File: src/rtl/hilo_muldiv_unit.sv
// ============================================================================
// hilo_muldiv_unit : multi-cycle MULT/MULTU/DIV/DIVU engine feeding HI/LO
// Revision 1.0
// ============================================================================
`default_nettype none

module hilo_muldiv_unit #(
    parameter int unsigned MUL_LATENCY = 2
) (
    input  logic        clk,
    input  logic        rst_n,
    input  logic        start_i,
    input  logic [1:0]  op_i,
    input  logic [31:0] src_a_i,
    input  logic [31:0] src_b_i,
    input  logic        cancel_i,
    output logic        busy_o,
    output logic        hilo_write_en_o,
    output logic [31:0] hi_write_data_o,
    output logic [31:0] lo_write_data_o
);

    localparam logic [3:0] MUL_LAST = 4'(MUL_LATENCY);

    typedef enum logic [2:0] {
        S_IDLE = 3'd0,
        S_MUL  = 3'd1,
        S_DIV  = 3'd2,
        S_FIX  = 3'd3,
        S_DONE = 3'd4
    } state_t;

    state_t      state_q;
    logic        signed_q;
    logic [31:0] a_q;
    logic [31:0] b_q;
    logic [31:0] rem_q;
    logic [31:0] quo_q;
    logic [31:0] divisor_q;
    logic        neg_a_q;
    logic        neg_b_q;
    logic        div_zero_q;
    logic [3:0]  cnt_mul_q;
    logic [4:0]  cnt_div_q;
    logic        busy_q;
    logic        done_q;
    logic [31:0] hi_q;
    logic [31:0] lo_q;

    logic        neg_a_d;
    logic        neg_b_d;
    logic [31:0] mag_a_d;
    logic [31:0] mag_b_d;
    logic [63:0] a_ext;
    logic [63:0] b_ext;
    logic [63:0] product;
    logic [32:0] div_partial;
    logic [32:0] div_trial;
    logic [31:0] rem_d;
    logic [31:0] quo_d;
    logic [31:0] quo_fix;
    logic [31:0] rem_fix;

    always_comb begin
        neg_a_d = ~op_i[0] & src_a_i[31];
        neg_b_d = ~op_i[0] & src_b_i[31];
        mag_a_d = neg_a_d ? (~src_a_i + 32'd1) : src_a_i;
        mag_b_d = neg_b_d ? (~src_b_i + 32'd1) : src_b_i;
    end

    // Low 64 bits of the product of the extended operands give both the
    // signed and the unsigned result, so a single multiplier serves both.
    always_comb begin
        a_ext   = {{32{signed_q & a_q[31]}}, a_q};
        b_ext   = {{32{signed_q & b_q[31]}}, b_q};
        product = a_ext * b_ext;
    end

    always_comb begin
        div_partial = {rem_q, quo_q[31]};
        div_trial   = div_partial - {1'b0, divisor_q};
        if (!div_trial[32]) begin
            rem_d = div_trial[31:0];
            quo_d = {quo_q[30:0], 1'b1};
        end else begin
            rem_d = div_partial[31:0];
            quo_d = {quo_q[30:0], 1'b0};
        end
        quo_fix = (neg_a_q ^ neg_b_q) ? (~quo_q + 32'd1) : quo_q;
        rem_fix = neg_a_q ? (~rem_q + 32'd1) : rem_q;
    end

    always_ff @(posedge clk or negedge rst_n) begin
        if (!rst_n) begin
            state_q    <= S_IDLE;
            signed_q   <= 1'b0;
            a_q        <= '0;
            b_q        <= '0;
            rem_q      <= '0;
            quo_q      <= '0;
            divisor_q  <= '0;
            neg_a_q    <= 1'b0;
            neg_b_q    <= 1'b0;
            div_zero_q <= 1'b0;
            cnt_mul_q  <= '0;
            cnt_div_q  <= '0;
            busy_q     <= 1'b0;
            done_q     <= 1'b0;
            hi_q       <= '0;
            lo_q       <= '0;
        end else begin
            done_q <= 1'b0;
            case (state_q)
                S_IDLE: begin
                    if (start_i && !cancel_i) begin
                        signed_q <= ~op_i[0];
                        a_q      <= src_a_i;
                        b_q      <= src_b_i;
                        busy_q   <= 1'b1;
                        if (op_i[1]) begin
                            state_q    <= S_DIV;
                            neg_a_q    <= neg_a_d;
                            neg_b_q    <= neg_b_d;
                            div_zero_q <= (src_b_i == 32'd0);
                            quo_q      <= mag_a_d;
                            divisor_q  <= mag_b_d;
                            rem_q      <= '0;
                            cnt_div_q  <= '0;
                        end else begin
                            state_q   <= S_MUL;
                            cnt_mul_q <= '0;
                        end
                    end
                end
                S_MUL: begin
                    if (cancel_i) begin
                        state_q <= S_IDLE;
                        busy_q  <= 1'b0;
                    end else if (cnt_mul_q == MUL_LAST) begin
                        state_q <= S_DONE;
                        hi_q    <= product[63:32];
                        lo_q    <= product[31:0];
                        done_q  <= 1'b1;
                    end else begin
                        cnt_mul_q <= cnt_mul_q + 4'd1;
                    end
                end
                S_DIV: begin
                    if (cancel_i) begin
                        state_q <= S_IDLE;
                        busy_q  <= 1'b0;
                    end else begin
                        rem_q     <= rem_d;
                        quo_q     <= quo_d;
                        cnt_div_q <= cnt_div_q + 5'd1;
                        // 32nd iteration: the counter wraps to zero here
                        if (cnt_div_q == 5'd31) begin
                            state_q <= S_FIX;
                        end
                    end
                end
                S_FIX: begin
                    if (cancel_i) begin
                        state_q <= S_IDLE;
                        busy_q  <= 1'b0;
                    end else begin
                        state_q <= S_DONE;
                        done_q  <= 1'b1;
                        if (div_zero_q) begin
                            hi_q <= a_q;
                            lo_q <= 32'hFFFF_FFFF;
                        end else begin
                            hi_q <= rem_fix;
                            lo_q <= quo_fix;
                        end
                    end
                end
                S_DONE: begin
                    state_q <= S_IDLE;
                    busy_q  <= 1'b0;
                end
                default: begin
                    state_q <= S_IDLE;
                    busy_q  <= 1'b0;
                end
            endcase
        end
    end

    assign busy_o          = busy_q;
    assign hilo_write_en_o = done_q & ~cancel_i;
    assign hi_write_data_o = hi_q;
    assign lo_write_data_o = lo_q;

endmodule

`default_nettype wire

File: config.mk
export PLATFORM = ihp-sg13g2
export DESIGN_NAME = hilo_muldiv_unit
export DESIGN_NICKNAME = d
export VERILOG_FILES = /design/src/rtl/hilo_muldiv_unit.sv
export SDC_FILE = /design/constraint.sdc
export NUM_CORES = 2
export LEC_CHECK = 0
export BUFFER_PORTS_ARGS = -buffer_cell sg13g2_buf_1
export CORE_MARGIN = 17
export CORE_UTILIZATION = 40
export DETAILED_ROUTE_END_ITERATION = 10
export HOLD_SLACK_MARGIN = 0.15
export PLACE_DENSITY = 0.59
export SYNTH_ARGS = -nofsm -noshare
export SYNTH_HDL_FRONTEND = slang
export SYNTH_SLANG_ARGS = --single-unit
File: constraint.sdc
create_clock -name clk -period 16.45 [get_ports clk]
set_input_delay 1.645 -clock clk [delete_from_list [all_inputs] [get_ports clk]]
set_output_delay 1.645 -clock clk [all_outputs]
set_load 0.05 [all_outputs]
Yosys cells after proc, flatten, opt, wreduce, memory -nomap -nowiden
Cells that the tools add are included.
Widths: inputs -> output; s select.

cells by class
  equal/unequal tests = 16
  reductions and logical operators = 15
  mux-type cells = 48
  multiply operators = 1
  bitwise logic cells = 12
  $add $sub $neg = 7

operators with widths
  cell                   count
  $mux 32                19
  $pmux 32 s2            4
  $add 32x1->32 const B  4
  $not 32->32            4
  $mul 33x33->64         1
  $sub 33x32->33         1
  $logic_not 32->1       1
  $mux 3                 6
  $mux 4                 4
  $ne 2x2->1 const B     8
  $mux 5                 3
  $pmux 3 s4             1
  $pmux 5 s2             1
  $pmux 4 s2             1
  $reduce_and 4->1       2
  $eq 3x2->1 const B     2
  $mux 1                 6
  $ne 3x3->1 const B     2
  $reduce_and 3->1       2
  $reduce_bool 2->1      3
  $add 5x1->5 const B    1
  $and 1x1->1            5
  $eq 5x5->1 const B     1
  $reduce_and 5->1       1
  13 further kinds       16

storage, ports and cells
  word-level logic and storage cells = 115
  register bits = 242
  input bits = 70
  output and inout bits = 66

Longest topological paths before layout
  depth after elaboration = 6
  mapped depth = 56
  mapped depth without buffers = 40

Worst setup path before layout
Ideal clock, no wire load.

  path kind = register -> register
  start point = reg a_q[6]
  end point = reg hi_q[30] (netlist: hi_write_data_o[30])
  clock period less this slack = 5639 ps
  stages on the path, launching flop included = 51
  path slack = 10811 ps
  data required time = 16324 ps
  setup time = 126 ps
  arrival = 5512 ps
  path buffers = 10
  cells stage by stage = dfrbpq_1 buf_8 buf_8 nand2_1 xor2_1 xnor2_1 mux2_1 nor4_1 xor2_1 buf_2 xnor2_1 xor2_1 mux2_1 buf_2 o21ai_1 a221oi_1 nor3_1 o21ai_1 [... 15 more ...] buf_4 a21oi_2 o21ai_1 a22oi_1 a221oi_1 o21ai_1 a22oi_1 o21ai_1 a21oi_1 o21ai_1 or2_1 a21o_2 a21oi_2 mux2_1 nand4_1 xor2_1 a21oi_2 o21ai_1

between the ends
  longest elaborated chain between the ends = 4

RTL lines
  element                 RTL line  RTL
  from (decl)             35        logic [31:0] a_q;
  from (signal assigned)  117       a_q <= src_a_i;
  $mul 33x33->64          76        product = a_ext * b_ext;
  $mux 32                 139       end else if (cnt_mul_q == MUL_LAST) begin
  $mux 32                 136       if (cancel_i) begin
  $pmux 32 s2             113       case (state_q)
  to (signal assigned)    141       hi_q <= product[63:32];
  to (signal assigned)    170       hi_q <= a_q;
  to (signal assigned)    173       hi_q <= rem_fix;
  to (decl)               47        logic [31:0] hi_q;

Every way passes these cells. The select of a mux whose other input is x is not followed.
A chain may end at the register's enable or synchronous reset.

Final worst setup path
Ends and elaborated chain as after synthesis.

==> flow_summary_export.csv <==
group,metric,value,unit
placement,port-buffer-count,135,
yosys,syn_area_per_cell,11.3,um2
setup_path,worstPathRequired,16.59,ns
global_routing,grt_first_pass_wirelength,492,mm
clocking,cts_max_path_buffers,3,
timing,total_of_endpoints_with_negative_setup_slack_in_the_final_report,0,
floorplanning,floorplan.initialDensity,40.3,%
placement,detailedPlacementHpwl,288,mm
finish,design.final.nets,11078,
job,max_cap_check_violation_count,0,
placement,placed_cells,10966,
clocking,worst_skew_pair.late_latency,0.28,ns
outcome,run_status,"completed",
placement,finalWeightedCongestion,0.521,
floorplanning,core-area,324000,um2
setup_path,critPathLaunchType,"flop",
clocking,cts_buffers,40,
timing,clock-skew-final,0.0186,ns
timing,fmaxAchievable,120,MHz
yosys,postSynthCellCount,11526,
finish,stdcell_count,11010,
drt,viasPerCell,6.80,
timing,rsz0062_at_grt,"false",
drt,drtIter0Drc,5822,
global_routing,groute.usage.overall,11.2,%
drt,routed_wl,336,mm
yosys,synthesis.yosys.warnings,1,
yosys,synth_fp_nets,11596,
global_routing,grt_start_max_net_pins,9,
finish,fraction_of_layout_instances_using_a_drive_strength_above_1,1.08,%
global_routing,antenna_found_initial,4,
global_routing,groute.layer.metal2.usage,27.9,%
global_routing,grt.overflow.total,0,
clocking,cts-hold-fix-buffers,0,
yosys,seq_total_area_yosys,9.08,%
clocking,clkTransAtPathRegs,0.03,ns
setup_path,critical_path.slowest_cell,"o21ai_1",
floorplanning,taps,0,
timing,worstMarginPinSlew,0.991,ns
setup_path,worstSetupEndpointType,"flop",
finish,most_used_cells_in_the_layout_excluding_fill_and_tap_cells,"nand2_1 (1841), xnor2_1 (1785), o21ai_1 (1151), buf_1 (925), nor2_1 (742)",
finish,flow.area_growth_from_synthesis,-6.64,%
drt,post-route-drc-count,0,
timing,slew-limit-headroom,60.5,%
timing,slew_viol_final,0,
global_routing,grt_use_metal3,17.1,%
floorplanning,rows,150,
timing,fanout_violations,0,
yosys,synth-seq-cells,242,
yosys,syn-cell-area,131000,um2
drt,first_pass_iters,6,
setup_path,critical-path-max-stage-delay,0.44,ns
drt,route.antenna.remaining_nets,0,
floorplanning,die_height,606,um
timing,period_minus_slack,8.36,ns
timing,hold_vio_cnt_final,0,
clocking,cts_tree,"built",
floorplanning,ioPinCount,136,
timing,tns,0,ns
yosys,synth.distinct_cells,42,
floorplanning,die_width,606,um
global_routing,globalRoutemetal4Util,1.13,%
drt,final_routed_wire_length_divided_by_cell_count,30.5,um
clocking,cts_resizes,0,
yosys,synth_top_flop_cell,"dfrbpq_1",
floorplanning,dieArea,367000,um2
clocking,cts_root_buf,"buf_16",
worst_hold_path,min_path_type,"reg2reg",
clocking,post-cts-setup-buffers,0,
clocking,htreeDepth,3,
clocking,cts.sinks,242,
setup_path,cp.arrival,8.50,ns
setup_path,worst-setup-path-type,"reg2reg",
global_routing,first_global_vias,67715,
drt,detailroute.via_count,74870,
setup_path,critical_path_peak_fanout,8,
timing,final_min_period_over_clock_period,50.8,%
finish,most_common_cell_after_layout_fill_and_taps_aside,"nand2_1",
global_routing,grt_busiest_layer,"Metal2",
-- kinds of logic (layout without fill, tap and decap cells) --
group / after synthesis / in the layout / synth area share, %
AO/OA/AOI/OAI: 2605 / 2605 / 20.0
AND/OR/NAND/NOR: 4373 / 4373 / 28.1
buffers and inverters: 1777 / 1260 / 14.5
XOR/XNOR: 2411 / 2411 / 26.8
multiplexers: 118 / 118 / 1.64
other: 0 / 1 / 0
flip-flops: 242 / 242 / 9.08
-- worst max-delay path: cells and delay by family, from the launching register on --
kind	cells	cell delay, ns
simple gates	9	1.36
buf+inv	7	1.59
xor+xnor	10	1.84
mux	2	0.31
flops	1	0.27
compound gates	18	2.89
-- metrics by stage --
| stage | util [%] | hold slack, ns | instance area (um2) | setup slack (ns) |
|---|---|---|---|---|
| 2_1_floorplan | - | 0.262 | 131000 | 10.81 |
| 3_3_place_gp | 37.1 | 0.273 | 120000 | 8.23 |
| 3_5_place_dp | 37.1 | 0.280 | 120000 | 8.16 |
| 4_1_cts | 37.7 | 0.287 | 122000 | 8.15 |
| 5_1_grt | 37.7 | 0.291 | 122000 | 7.28 |
| 6_report | 37.7 | 0.282 | 122000 | 8.09 |
-- layout make-up --
cell class                 count  area [um2]
antenna                        1        5.44
clock inverter                 1        5.44
sequential                   242       11900
multi-input combinational   9507       99900
inverter                     292        1590
fill                       21751      202000
timing repair buffer         925        6710
clock buffer                  42        1910
-- worst paths after layout --
kind	startpoint	to	slack, ns	cells after the start
setup reg to reg	a_q[6]$_DFFE_PN0P_	hi_write_data_o[30]$_DFFE_PN0P_	8.09	46
setup / recovery	a_q[6]$_DFFE_PN0P_	hi_write_data_o[30]$_DFFE_PN0P_	8.09	46
hold / removal	hi_write_data_o[3]$_DFFE_PN0P_	hi_write_data_o[3]$_DFFE_PN0P_	0.28	2
min in group asynchronous	rst_n	quo_q[17]$_DFFE_PN0P_	1.66	1
hold reg to reg	hi_write_data_o[3]$_DFFE_PN0P_	hi_write_data_o[3]$_DFFE_PN0P_	0.28	2
max in group asynchronous	rst_n	hi_write_data_o[4]$_DFFE_PN0P_	12.93	8
-- synthesized netlist by cell type (all sizes together), types with 2 or more instances --
| master | n | area (um2) |
|---|---|---|
| mux2 | 118 | 2140 |
| nor3 | 155 | 1430 |
| or3 | 79 | 1010 |
| dfrbpq | 242 | 11900 |
| a21o | 325 | 4130 |
| and2 | 261 | 2370 |
| and3 | 75 | 953 |
| xor2 | 626 | 9090 |
| or4 | 14 | 203 |
| nand2 | 1869 | 13700 |
| nor2 | 743 | 5400 |
| or2 | 223 | 2020 |
| inv | 292 | 1590 |
| a21oi | 706 | 6510 |
| nand2b | 239 | 2170 |
| a221oi | 115 | 1670 |
| xnor2 | 1785 | 25900 |
| dlygate4sd2 | 2 | 29.0 |
| nor4 | 40 | 512 |
| nand3 | 224 | 2030 |
| nand4 | 235 | 2560 |
| nor2b | 132 | 1200 |
| o21ai | 1151 | 10400 |
| buf | 1482 | 17300 |
| and4 | 42 | 610 |
| a22oi | 308 | 3340 |
| nand3b | 42 | 533 |
-- metal layers --
metal | part of all wire, % | wire (um) | vias up
Metal1 | - | - | 36679
Metal3 | 42 | 141000 | 3430
Metal2 | 49 | 163000 | 34707
Metal5 | 0.21 | 706 | -
Metal4 | 9.2 | 30900 | 54
-- sequential cells by signal, indices dropped and copies added, names as in the netlist --
| name | flops |
|---|---|
| a_q | 32 |
| b_q | 32 |
| busy_o | 1 |
| cnt_div_q | 5 |
| cnt_mul_q | 4 |
| div_zero_q | 1 |
| divisor_q | 32 |
| done_q | 1 |
| hi_write_data_o | 32 |
| lo_write_data_o | 32 |
| neg_a_q | 1 |
| neg_b_q | 1 |
| quo_q | 32 |
| rem_q | 32 |
| signed_q | 1 |
| state_q | 3 |
Power is left out: the tool's default activity adds up to more than one toggle a clock period on the data nets, which glitch-free logic cannot reach.
